[src/rtl/pipe_pkg.sv]
// Shared constants for the generic pipeline stage register and the ID/EX
// vector layout used by ID, EX and the hazard unit.
package pipe_pkg;

  localparam logic [1:0] EMPTY = 2'b00;
  localparam logic [1:0] ONE   = 2'b01;
  localparam logic [1:0] TWO   = 2'b10;

  // ID/EX control vector layout
  localparam int IDEX_CTRL_W  = 40;
  localparam int C_REGWRITE   = 0;
  localparam int C_MEMWRITE   = 1;
  localparam int C_MEMTOREG   = 2;
  localparam int C_ALUSRC     = 3;
  localparam int C_REGDST     = 4;
  localparam int C_BRANCH     = 5;
  localparam int C_JUMP       = 6;
  localparam int C_ALUCTR_LSB = 7;
  localparam int C_ALUCTR_W   = 4;
  localparam int C_EXCEPT_LSB = 11;
  localparam int C_EXCEPT_W   = 8;

  // ID/EX data vector layout; the top bit is reserved
  localparam int IDEX_DATA_W  = 165;
  localparam int D_PC_LSB     = 0;
  localparam int D_INSTR_LSB  = 32;
  localparam int D_BUSA_LSB   = 64;
  localparam int D_BUSB_LSB   = 96;
  localparam int D_IMM_LSB    = 128;
  localparam int D_IMM_W      = 16;
  localparam int D_RS_LSB     = 144;
  localparam int D_RT_LSB     = 149;
  localparam int D_RD_LSB     = 154;
  localparam int D_SHAMT_LSB  = 159;
  localparam int D_REG_W      = 5;

  function automatic logic [D_REG_W-1:0] idex_rd(input logic [IDEX_DATA_W-1:0] d);
    return d[D_RD_LSB +: D_REG_W];
  endfunction

endpackage

[src/rtl/pipe_skid_slot.sv]
// One {valid, ctrl, data} pipeline entry. clr zeroes everything, load captures
// a new entry, kill turns the entry into a bubble (ctrl zeroed, data held).
module pipe_skid_slot #(
  parameter int CTRL_W = 40,
  parameter int DATA_W = 165
) (
  input  logic              clk,
  input  logic              reset,
  input  logic              clr,
  input  logic              load,
  input  logic              kill,
  input  logic [CTRL_W-1:0] in_ctrl,
  input  logic [DATA_W-1:0] in_data,
  output logic              valid,
  output logic [CTRL_W-1:0] ctrl,
  output logic [DATA_W-1:0] data
);

  always_ff @(posedge clk) begin
    if (!reset || clr) begin
      valid <= 1'b0;
      ctrl  <= '0;
      data  <= '0;
    end else if (load) begin
      valid <= 1'b1;
      ctrl  <= in_ctrl;
      data  <= in_data;
    end else if (kill) begin
      valid <= 1'b0;
      ctrl  <= '0;
    end
  end

endmodule

[src/rtl/pipe_stage_reg.sv]
// Generic handshaked inter-stage register with stall/flush, bubble insertion,
// optional skid entry and a saturating backpressure counter.
module pipe_stage_reg
  import pipe_pkg::*;
#(
  parameter int CTRL_W = 40,
  parameter int DATA_W = 165,
  parameter int SKID   = 1,
  parameter int CNT_W  = 16
) (
  input  logic              clk,
  input  logic              reset,
  input  logic              stall,
  input  logic              flush,
  input  logic              in_valid,
  output logic              in_ready,
  input  logic [CTRL_W-1:0] in_ctrl,
  input  logic [DATA_W-1:0] in_data,
  output logic              out_valid,
  input  logic              out_ready,
  output logic [CTRL_W-1:0] out_ctrl,
  output logic [DATA_W-1:0] out_data,
  output logic [CNT_W-1:0]  stall_cnt
);

  logic              main_valid;
  logic              skid_valid;
  logic [CTRL_W-1:0] skid_ctrl;
  logic [DATA_W-1:0] skid_data;
  logic [1:0]        state;
  logic              accept, drain;
  logic              main_load, main_kill;
  logic [CTRL_W-1:0] main_ctrl_in;
  logic [DATA_W-1:0] main_data_in;

  assign state  = skid_valid ? TWO : (main_valid ? ONE : EMPTY);
  assign accept = in_valid & in_ready;
  // stall blocks the drain even if downstream shows ready
  assign drain  = !stall & main_valid & out_ready;

  // main refills from skid when it holds an entry, else from the input
  assign main_load    = (accept & ((state == EMPTY) | drain)) | ((state == TWO) & drain);
  assign main_kill    = drain & !accept & (state == ONE);
  assign main_ctrl_in = (state == TWO) ? skid_ctrl : in_ctrl;
  assign main_data_in = (state == TWO) ? skid_data : in_data;

  pipe_skid_slot #(.CTRL_W(CTRL_W), .DATA_W(DATA_W)) u_main (
    .clk     (clk),
    .reset   (reset),
    .clr     (flush),
    .load    (main_load),
    .kill    (main_kill),
    .in_ctrl (main_ctrl_in),
    .in_data (main_data_in),
    .valid   (main_valid),
    .ctrl    (out_ctrl),
    .data    (out_data)
  );

  generate
    if (SKID != 0) begin : g_skid
      logic skid_load, skid_kill;
      assign skid_load = accept & (state == ONE) & !drain;
      assign skid_kill = drain & (state == TWO);
      // depends only on registered state, never on out_ready
      assign in_ready  = reset & !stall & (state != TWO);

      pipe_skid_slot #(.CTRL_W(CTRL_W), .DATA_W(DATA_W)) u_skid (
        .clk     (clk),
        .reset   (reset),
        .clr     (flush),
        .load    (skid_load),
        .kill    (skid_kill),
        .in_ctrl (in_ctrl),
        .in_data (in_data),
        .valid   (skid_valid),
        .ctrl    (skid_ctrl),
        .data    (skid_data)
      );
    end else begin : g_noskid
      assign in_ready   = reset & !stall & (!main_valid | out_ready);
      assign skid_valid = 1'b0;
      assign skid_ctrl  = '0;
      assign skid_data  = '0;
    end
  endgenerate

  assign out_valid = main_valid;

  always_ff @(posedge clk) begin
    if (!reset) begin
      stall_cnt <= '0;
    end else if (main_valid && !out_ready && (stall_cnt != {CNT_W{1'b1}})) begin
      stall_cnt <= stall_cnt + 1'b1;
    end
  end

endmodule
[config.mk]
export PLATFORM = asap7
export DESIGN_NAME = pipe_stage_reg
export DESIGN_NICKNAME = d
export VERILOG_FILES = /design/src/rtl/pipe_pkg.sv /design/src/rtl/pipe_skid_slot.sv /design/src/rtl/pipe_stage_reg.sv
export SDC_FILE = /design/constraint.sdc
export NUM_CORES = 1
export LEC_CHECK = 0
export ABC_AREA = 0
export BUFFER_PORTS_ARGS = -buffer_cell BUFx2_ASAP7_75t_R
export CAP_MARGIN = 20
export CORE_MARGIN = 1.2
export CORE_UTILIZATION = 35
export CORNER = WC
export CTS_BUF_LIST = BUFx16f_ASAP7_75t_R
export DETAILED_ROUTE_END_ITERATION = 16
export PLACE_DENSITY = 0.67
export SKIP_LAST_GASP = 1
export SLEW_MARGIN = 0
export SYNTH_ARGS = -nofsm -noshare
export SYNTH_HDL_FRONTEND = slang
export SYNTH_HIERARCHICAL = 1
export SYNTH_MINIMUM_KEEP_SIZE = 0
export SYNTH_SLANG_ARGS = --single-unit
export TNS_END_PERCENT = 20
[constraint.sdc]
# times in ps, capacitances in fF
create_clock -name clk -period 432 [get_ports clk]
set_input_delay 86.4 -clock clk [delete_from_list [all_inputs] [get_ports clk]]
set_output_delay 86.4 -clock clk [all_outputs]
set_load 1 [all_outputs]
==> results of run 1 <==
metal layers:
layer / track usage, % / vias up / share of wire (%)
M6: 0 / 0 / 0
M5: 1.17 / 0 / 2.7
M3: 13.6 / 1542 / 43
M4: 2.71 / 219 / 11
M7: 0 / - / 0
M1: - / 9803 / -
M2: 19.1 / 12999 / 43
sequential cells by signal, summed over array words and instances (netlist names):
name                 flops
stall_cnt               16
u_main/valid             1
u_main/data            165
g_skid.u_skid/data     165
g_skid.u_skid/valid      1
g_skid.u_skid/ctrl      40
u_main/ctrl             40
worst paths after layout:
| path | start | end | slack (ps) | cells after the start |
|---|---|---|---|---|
| hold reg to reg | stall_cnt[15]$_SDFFE_PN0P_ | stall_cnt[15]$_SDFFE_PN0P_ | 84 | 1 |
| setup / recovery | g_skid.u_skid/valid$_SDFFE_PP0P_ | u_main/data[101]$_SDFFE_PP0P_ | -20 | 8 |
| setup reg to reg | g_skid.u_skid/valid$_SDFFE_PP0P_ | u_main/data[101]$_SDFFE_PP0P_ | -20 | 8 |
| hold / removal | in_ctrl[28] | g_skid.u_skid/ctrl[28]$_SDFFE_PP0P_ | 17 | 3 |
power by group through the flow:
| stage | sequential, mW | clock, mW | combinational, mW |
|---|---|---|---|
| final | 0.942 | 0.713 | 0.156 |
| after global routing | 0.941 | 0.751 | 0.165 |
| after CTS | 0.942 | 0.723 | 0.155 |
| after detailed placement | 0.972 | 0 | 0.153 |
| after global placement | 0.972 | 0 | 0.154 |
| after floorplan | 0.971 | 0 | 0.118 |
cell type report:
cell class,count,area (µm²),area share (%)
inverters,439,19.6,5.09
repair buffers,596,52.0,13.5
flip-flops and latches,428,125,32.4
well taps,306,8.92,2.32
multi-input cells,1721,169,43.9
clock inverters,20,1.24,0.322
clock buffers,29,9.30,2.42
cells by family (layout without fill, tap and decap cells):
group                  count (synthesis)  in the layout
AND/OR/NAND/NOR                     1082           1082
buffers and inverters               1011           1084
AO/OA/AOI/OAI                        639            639
flip-flops                           428            428
layout by cell type (no fill, tap or decap), types with 2 or more instances in the layout:
cell	netlist	layout
AND2x2	538	537
BUFx2	200	487
INVx1	437	436
DFFHQNx1	428	428
NOR2x1	337	337
OA211x2	334	334
AO21x1	212	212
OR3x1	86	86
NAND2x1	85	85
AOI211x1	82	82
BUFx6f	293	44
BUFx16f	0	31
BUFx3	9	24
BUFx12f	36	16
INVx2	2	12
BUFx5	0	8
AND3x1	8	7
OR4x1	6	6
OA21x2	6	6
BUFx4f	34	6
NOR3x1	5	5
INVx5	0	5
AND5x1	4	4
OR4x2	4	4
BUFx10	0	4
AND4x1	3	3
OR5x1	3	3
INVx3	0	3
BUFx8	0	3
INVx4	0	2
NAND3x1	2	2
BUFx4	0	2
critical path: stages, from the launching register on:
cell      delay, ps
DFFHQNx1         95
INVx4            36
NOR2x1           25
AO21x1           34
AND3x2           31
BUFx6f           32
BUFx5            67
AND2x2           50
OA211x2          47
metrics by stage:
step	setup TNS (ps)	instance area (µm²)	setup WS, ps	hold WS, ps
final	-1360	385	-19.6	17.3
after global routing	-6246	385	-29.8	9.36
after CTS	-1083	381	-13.2	2.31
after detailed placement	-5520	368	-35.0	83.7
after global placement	-4879	368	-34.0	82.8
after floorplan	-7991	384	-30.5	79.0
timing repair:
item	in CTS	in global routing
setup buffers	5	13
setup endpoints to repair	300	370
hold endpoints to repair	0	0
gates resized for setup	38	42
pin swaps	1	1
gates cloned	4	7
==> impl_metrics.json, run 1 <==
{
  "p_int_mw": 1.38,
  "cts.sinks": 428,
  "io_pins": 434,
  "powerDensity_mw_per_mm2": 4710,
  "synth-simple-area-share_pct": 24.9,
  "period_needed_ps": 452,
  "critPathArrivalTime_ps": 549,
  "report.final.hold_viol_count": 0,
  "hold_path_class": "input port to register",
  "p_seq_share_pct": 52.0,
  "timing.fmax_mhz": 2210,
  "yosysWarnings": 34,
  "switchingPower_uw": 429,
  "cts_tree": "done",
  "synth.area.top_cells": "DFFHQNx1, AND2x2, BUFx6f",
  "async_reset_ff_share_pct": 0,
  "vdd.ir_drop.worst_v": 0.00297,
  "pwr-share-comb_pct": 8.6,
  "drive_above_1_share_pct": 47.4,
  "m4_length_um": 933,
  "synth_comb_area_leader": "simple AND/OR/NAND/NOR gates",
  "drt-wirelength-per-cell_um": 2.33,
  "m2_length_um": 3500,
  "ys.flop_type": "DFFHQNx1",
  "dp_hpwl_um": 5730,
  "setup_ws_ps": -19.6,
  "htreeDepth": 1,
  "syn2layout_area_growth_pct": 0.110,
  "synth_top_area_cell": "DFFHQNx1",
  "slew_violations": 35,
  "viasPerCell": 6.94,
  "m3_wirelength_um": 3570,
  "drt_iter0_drc": 642,
  "status": "finished with violations",
  "drt_first_pass_iters": 4,
  "crit_type": "register to register",
  "synth.distinct_cells": 30,
  "wl_um": 8230,
  "synth_most_common_cell": "AND2x2",
  "ys_seq_elements": 428,
  "netlist_area_um2": 384,
  "p_sw_share_pct": 23.7,
  "critPathMaxFanout": 30,
  "fp.dieH_um": 35.5,
  "power.share.clock_pct": 39.4,
  "grt_pass1_vias": 21521,
  "fin_skew_ps": 15.5,
  "maxCapViolCount": 0,
  "power_mw": 1.81,
  "synth_fa_ha_area_share_pct": 0,
  "die-area_mm2": 0.00126,
  "vias": 24563,
  "synth_compound_area_share_pct": 19.0,
  "violations": "slew limit, setup timing",
  "grt_max_degree": 141,
  "clkTransAtPathRegs_ps": 22,
  "worstSetupStartpointType": "register",
  "timing.final.crit_share_pct": 105,
  "clkLatencyLatePin_ps": 114,
  "ant_nets": 0,
  "nNetsFinal": 3424,
  "required_ps": 529,
  "synthCells": 3160,
  "end_kind": "register",
  "synthXorXnorAreaFrac_pct": 0,
  "synth_commonest_cells": "AND2x2, INVx1, DFFHQNx1",
  "fin_util_pct": 35.3,
  "seq_area_frac_synth_pct": 32.5,
  "core_area_mm2": 0.00109,
  "cts_hold_buf": 0,
  "syn_area_per_cell_um2": 0.122,
  "synth_fp_nets": 3371,
  "num_antenna_cells": 0,
  "fillCellCount": 5037,
  "relSlewSlack_pct": -4.44,
  "rsz0062_at_grt": "true",
  "cts_root_buffer": "BUFx16f",
  "cts_made_buffers": 27,
  "cts_buffer_depth": 3,
  "gp_congestion": 0.546,
  "yosys.area.top_type_share_pct": 32.5,
  "grt_pass1_wl_um": 12300,
  "grt.overflow.total": 0,
  "rows": 122,
  "die_x_um": 35.5,
  "io_buffers": 433,
  "drc": 0,
  "finalSetupViolations": 221,
  "dp_cells": 3462,
  "initial_core_util_pct": 35.3,
  "grt_usage_pct": 7.46,
  "final_cells": 3539,
  "worstMarginPinSlew_ps": 334,
  "p_leak_nw": 6190
}
(Power assumes the default switching activity.)
==> run 2: changes to the inputs <==
--- a/config.mk
+++ b/config.mk
@@ -12,9 +12,10 @@
 export CORE_UTILIZATION = 35
 export CORNER = WC
 export CTS_BUF_LIST = BUFx16f_ASAP7_75t_R
+export CTS_CLUSTER_DIAMETER = 10
 export DETAILED_ROUTE_END_ITERATION = 16
+export MAX_ROUTING_LAYER = M5
 export PLACE_DENSITY = 0.67
-export SKIP_LAST_GASP = 1
 export SLEW_MARGIN = 0
 export SYNTH_ARGS = -nofsm -noshare
 export SYNTH_HDL_FRONTEND = slang
==> impl_metrics.json, run 2 (same netlist as run 1, synthesis figures left out) <==
{
  "io_pins": 434,
  "cts_tree": "done",
  "r2r_end": "u_main/data[31]$_SDFFE_PP0P_",
  "drive_above_1_share_pct": 48.1,
  "cts.sinks": 428,
  "rsz0062_at_grt": "true",
  "cts_root_buffer": "BUFx16f",
  "vias": 24791,
  "dp_hpwl_um": 5860,
  "grt_max_degree": 112,
  "wl_um": 8520,
  "grt_pass1_wl_um": 12400,
  "end_kind": "register",
  "drt_iter0_drc": 622,
  "die_x_um": 35.5,
  "period_needed_ps": 455,
  "grt_usage_pct": 9.84,
  "pwr-share-comb_pct": 9.0,
  "final_common_cell": "AND2x2",
  "maxCapViolCount": 0,
  "htreeDepth": 1,
  "required_ps": 535,
  "report.final.hold_viol_count": 0,
  "top_regs": "g_skid.u_skid/data: 165 flops, u_main/data: 165 flops",
  "status": "finished with violations",
  "grt_pass1_vias": 21636,
  "hold_slack_ps": 12.2,
  "worstMarginPinSlew_ps": 288,
  "timing.fmax_mhz": 2200,
  "worstSetupStartpointType": "register",
  "clkLatencyLatePin_ps": 120,
  "powerDensity_mw_per_mm2": 4740,
  "setup_ws_ps": -23.5,
  "min_from": "in_ctrl[22]",
  "cts_made_buffers": 29,
  "critPathArrivalTime_ps": 559,
  "p_sw_share_pct": 24.8,
  "nNetsFinal": 3452,
  "vdd.ir_drop.worst_v": 0.00301,
  "r2r_slack_ps": -23,
  "syn2layout_area_growth_pct": 3.57,
  "fin_skew_ps": 14.4,
  "violations": "setup timing",
  "p_seq_share_pct": 49.9,
  "drt_first_pass_iters": 4,
  "r2r-start": "g_skid.u_skid/valid$_SDFFE_PP0P_",
  "layout_common_cells": "AND2x2, BUFx2, INVx1",
  "gp_congestion": 0.595,
  "grt.overflow.total": 0,
  "die-area_mm2": 0.00126,
  "relSlewSlack_pct": 10.1,
  "clkTransAtPathRegs_ps": 26,
  "crit_type": "register to register",
  "power_mw": 1.89,
  "initial_core_util_pct": 35.3,
  "timing.final.crit_share_pct": 105,
  "cts_buffer_depth": 3,
  "p_leak_nw": 6700,
  "dp_cells": 3468,
  "crit_end": "u_main/data[31]$_SDFFE_PP0P_",
  "switchingPower_uw": 469,
  "crit_start": "g_skid.u_skid/valid$_SDFFE_PP0P_",
  "drt-wirelength-per-cell_um": 2.39,
  "reg2regPathDepth": 9,
  "num_antenna_cells": 0,
  "io_buffers": 433,
  "slew_violations": 0,
  "viasPerCell": 6.94,
  "drc": 0,
  "hold_path_class": "input port to register",
  "final_cells": 3570,
  "fp.dieH_um": 35.5,
  "finalSetupViolations": 342,
  "ant_nets": 0,
  "core_area_mm2": 0.00109,
  "tns_ps": -4318,
  "rows": 122,
  "cts_hold_buf": 0,
  "preCtsSetupSlack_ps": -26.9,
  "critPathMaxFanout": 25,
  "power.share.clock_pct": 41.1,
  "p_int_mw": 1.41
}
run 2: cell types whose count changed in the layout (fill, tap and decap cells not counted), moves of 2 or more:
cell | before | now
BUFx12f | 16 | 56
BUFx2 | 487 | 480
INVx1 | 436 | 433
INVx3 | 3 | 11
BUFx8 | 3 | 1
INVx2 | 12 | 5
BUFx3 | 24 | 20
NOR2x2 | 0 | 2
NOR2x1 | 337 | 335
BUFx10 | 4 | 1
AND2x4 | 1 | 34
AND2x2 | 537 | 504
BUFx6f | 44 | 46
run 2: worst min-delay path by stage:
stage	endpoint	slack, ps	cells after the start
floorplan	stall_cnt[15]$_SDFFE_PN0P_	79	1
global placement	stall_cnt[15]$_SDFFE_PN0P_	85	1
detailed placement	stall_cnt[15]$_SDFFE_PN0P_	84	1
CTS	g_skid.u_skid/ctrl[29]$_SDFFE_PP0P_	0.1	3
global route	g_skid.u_skid/ctrl[19]$_SDFFE_PP0P_	4	3
finish	g_skid.u_skid/ctrl[22]$_SDFFE_PP0P_	12	3
run 2: timing repair:
| item | in CTS | in global routing |
|---|---|---|
| resized for setup | 96 | 123 |
| endpoints found under the setup margin | 280 | 405 |
| setup buffers | 15 | 9 |
| pin swaps | 2 | 40 |
| gates cloned | 7 | 17 |
run 2: stage by stage:
| step | util [%] | area [µm²] |
|---|---|---|
| floorplan | - | 384 |
| global placement | 33.9 | 369 |
| detailed placement | 33.9 | 369 |
| CTS | 35.7 | 389 |
| global route | 36.6 | 398 |
| finish | 36.6 | 398 |
run 2: cell type report:
class,instances,area (µm²)
tap,306,8.92
multi-input combinational,1721,171
fill,4988,691
clock inverter,24,3.06
timing repair buffer,622,61.0
sequential,428,125
clock buffer,30,9.62
inverter,439,19.5
run 2: power by group through the flow:
stage                     clock, mW  sequential, mW  combinational (mW)
after floorplan                   0           0.971               0.118
after global placement            0           0.972               0.153
after CTS                     0.786           0.941               0.158
after global routing          0.815           0.940               0.177
final                         0.776           0.941               0.169
after detailed placement          0           0.972               0.153
run 2: worst max-delay path: stages (launching register included):
cell and delay, ps:
DFFHQNx1 97, INVx4 21, BUFx6f 29, NOR2x2 15, AO21x1 37, AND3x4 47
BUFx12f 37, BUFx12f 43, AND2x2 42, OA211x2 47
run 2: metal layers:
metal	share of wire [%]	GRT usage (%)	up-vias	routed length [µm]
M6	0	-	0	0
M1	-	-	9862	-
M4	11	2.28	222	906
M2	44	19.9	13171	3740
M7	0	-	-	0
M5	2.9	1.44	0	246
M3	43	13.5	1536	3640
==> run 3: changes to the inputs <==
--- a/config.mk
+++ b/config.mk
@@ -15,11 +15,9 @@
 export CTS_CLUSTER_DIAMETER = 10
 export DETAILED_ROUTE_END_ITERATION = 16
 export MAX_ROUTING_LAYER = M5
-export PLACE_DENSITY = 0.67
+export PLACE_DENSITY = 0.68
 export SLEW_MARGIN = 0
 export SYNTH_ARGS = -nofsm -noshare
 export SYNTH_HDL_FRONTEND = slang
-export SYNTH_HIERARCHICAL = 1
-export SYNTH_MINIMUM_KEEP_SIZE = 0
 export SYNTH_SLANG_ARGS = --single-unit
 export TNS_END_PERCENT = 20
==> impl_metrics.json, run 3 <==
{
  "cts_tree": "done",
  "yosysWarnings": 1,
  "p_int_mw": 1.37,
  "cts_hold_buf": 0,
  "powerDensity_mw_per_mm2": 5360,
  "timing.fmax_mhz": 2210,
  "hold_slack_ps": 25.5,
  "async_reset_ff_share_pct": 0,
  "r2r_slack_ps": -21,
  "switchingPower_uw": 428,
  "end_kind": "register",
  "die-area_mm2": 0.00100,
  "seq_area_frac_synth_pct": 41.7,
  "hold_path_class": "input port to register",
  "cts_made_buffers": 27,
  "period_needed_ps": 453,
  "reg2regPathDepth": 7,
  "critPathArrivalTime_ps": 538,
  "syn_area_per_cell_um2": 0.131,
  "maxCapViolCount": 0,
  "grt_usage_pct": 10.6,
  "status": "finished with violations",
  "p_sw_share_pct": 23.7,
  "crit_type": "register to register",
  "gp_congestion": 0.621,
  "drt_iter0_drc": 439,
  "synth_fp_nets": 2493,
  "synth.area.top_cells": "DFFHQNx1, OA211x2, NAND2x1",
  "grt_pass1_vias": 19475,
  "drt_first_pass_iters": 4,
  "io_buffers": 433,
  "ant_nets": 0,
  "crit_start": "g_skid.u_skid.valid$_SDFFE_PP0P_",
  "yosys.area.top_type_share_pct": 41.7,
  "setup_ws_ps": -20.7,
  "power.share.clock_pct": 39.2,
  "viasPerCell": 7.39,
  "synth_commonest_cells": "DFFHQNx1, NAND2x1, OA211x2",
  "synth_top_area_cell": "DFFHQNx1",
  "dp_hpwl_um": 5190,
  "initial_core_util_pct": 35.5,
  "worstSetupStartpointType": "register",
  "cts_root_buffer": "BUFx16f",
  "cp_num_cells": 7,
  "crit_end": "g_skid.u_skid.data[21]$_SDFFE_PP0P_",
  "ys.flop_type": "DFFHQNx1",
  "cp_top_family": "buffers and inverters",
  "final_common_cell": "BUFx2",
  "htreeDepth": 1,
  "wl_um": 7020,
  "report.final.hold_viol_count": 0,
  "num_antenna_cells": 0,
  "r2r_end": "g_skid.u_skid.data[21]$_SDFFE_PP0P_",
  "netlist_area_um2": 299,
  "slew_violations": 0,
  "power_mw": 1.80,
  "pwr-share-comb_pct": 8.3,
  "grt_max_degree": 65,
  "drc": 0,
  "synth.distinct_cells": 30,
  "top_regs": "g_skid.u_skid.data: 165 flops, u_main.data: 165 flops",
  "synth_most_common_cell": "DFFHQNx1",
  "r2r-start": "g_skid.u_skid.valid$_SDFFE_PP0P_",
  "vdd.ir_drop.worst_v": 0.00272,
  "fin_skew_ps": 12.2,
  "relSlewSlack_pct": 36.4,
  "cts_buffer_depth": 3,
  "ys_seq_elements": 428,
  "io_pins": 434,
  "rsz0062_at_grt": "true",
  "fin_util_pct": 39.9,
  "finalSetupViolations": 190,
  "layout_common_cells": "BUFx2, DFFHQNx1, NAND2x1",
  "grt_pass1_wl_um": 10700,
  "p_leak_nw": 4570,
  "rows": 107,
  "required_ps": 517,
  "critPathMaxFanout": 25,
  "vias": 20667,
  "synthCells": 2282,
  "clkLatencyLatePin_ps": 111,
  "path_cells": "BUFx3, INVx2, OR5x1, BUFx10, BUFx6f, NAND2x1, OA211x2",
  "die_x_um": 31.6,
  "core_area_um2": 842,
  "nNetsFinal": 2722,
  "cts.sinks": 428,
  "cp_slowest_cell": "DFFHQNx3",
  "grt.overflow.total": 0,
  "worstMarginPinSlew_ps": 204,
  "fp.dieH_um": 31.6,
  "timing.final.crit_share_pct": 105,
  "violations": "setup timing",
  "drt-wirelength-per-cell_um": 2.51,
  "syn2layout_area_growth_pct": 12.5,
  "drive_above_1_share_pct": 42.6,
  "clkTransAtPathRegs_ps": 23,
  "max_stage_delay_ps": 108,
  "p_seq_share_pct": 52.5,
  "path_buf_inv": 4
}
run 3: cells by family (layout without fill, tap and decap cells):
kind of cell,after synthesis,count (layout),synth area share [%]
flip-flops,428,428,41.7
AO/OA/AOI/OAI,646,646,27.8
AND/OR/NAND/NOR,580,580,17.2
buffers and inverters,628,874,13.3
run 3: metrics by stage:
stage	setup slack, ps	setup TNS (ps)	cells	instance area [µm²]
floorplan	-6.09	-597	2282	302
detailed placement	-14.8	-1599	2746	324
global route	-33.1	-5886	2796	337
global placement	-13.7	-993	2746	324
finish	-20.7	-1577	2796	337
CTS	-20.9	-1776	2796	336
run 3: how the worst min path moves through the flow:
| stage | from | to | slack (ps) | depth (start not counted) |
|---|---|---|---|---|
| after global routing | in_data[63] | g_skid.u_skid.data[63]$_SDFFE_PP0P_ | 19 | 2 |
| after CTS | in_data[143] | g_skid.u_skid.data[143]$_SDFFE_PP0P_ | 12 | 2 |
| after detailed placement | u_main.data[30]$_SDFFE_PP0P_ | u_main.data[30]$_SDFFE_PP0P_ | 85 | 1 |
| after global placement | u_main.data[51]$_SDFFE_PP0P_ | u_main.data[51]$_SDFFE_PP0P_ | 85 | 1 |
| after floorplan | u_main.data[164]$_SDFFE_PP0P_ | u_main.data[164]$_SDFFE_PP0P_ | 82 | 1 |
| final | in_data[75] | g_skid.u_skid.data[75]$_SDFFE_PP0P_ | 25 | 2 |
run 3: power by group through the flow:
stage / clock (mW) / sequential (mW) / combinational, mW
2_1_floorplan: 0 / 0.977 / 0.0836
5_1_grt: 0.743 / 0.947 / 0.157
3_3_place_gp: 0 / 0.978 / 0.146
6_report: 0.708 / 0.947 / 0.149
4_1_cts: 0.714 / 0.947 / 0.150
3_5_place_dp: 0 / 0.978 / 0.147
run 3: layout make-up:
class | count | area, µm²
flip-flops and latches | 428 | 125
inverters | 268 | 11.8
multi-input cells | 1226 | 135
clock buffers | 28 | 8.98
repair buffers | 560 | 46.6
fillers | 3777 | 506
clock inverters | 18 | 1.90
well taps | 268 | 7.81
run 3: timing repair:
action / 4_1_cts / 5_1_grt
endpoints found under the setup margin: 66 / 388
pin swaps: 2 / 1
resized for setup: 23 / 8
setup buffers: 4 / 0
run 3: worst register-to-register path: cells and delay by family (launching register included):
family	cells	stage delay [ps]
compound gates	1	42
buf+inv	4	177
flops	1	108
simple gates	2	101
run 3: metal layers:
metal  part of all wire [%]  routed length (µm)  up-vias  global-route usage (%)
M1                        -                   -     7972                       -
M2                       39                2750    11207                    18.7
M3                       46                3220     1177                    15.8
M4                      9.2                 647      311                    2.45
M5                      5.7                 400        0                    2.78
M6                        0                   0        0                       -
M7                        0                   0        -                       -
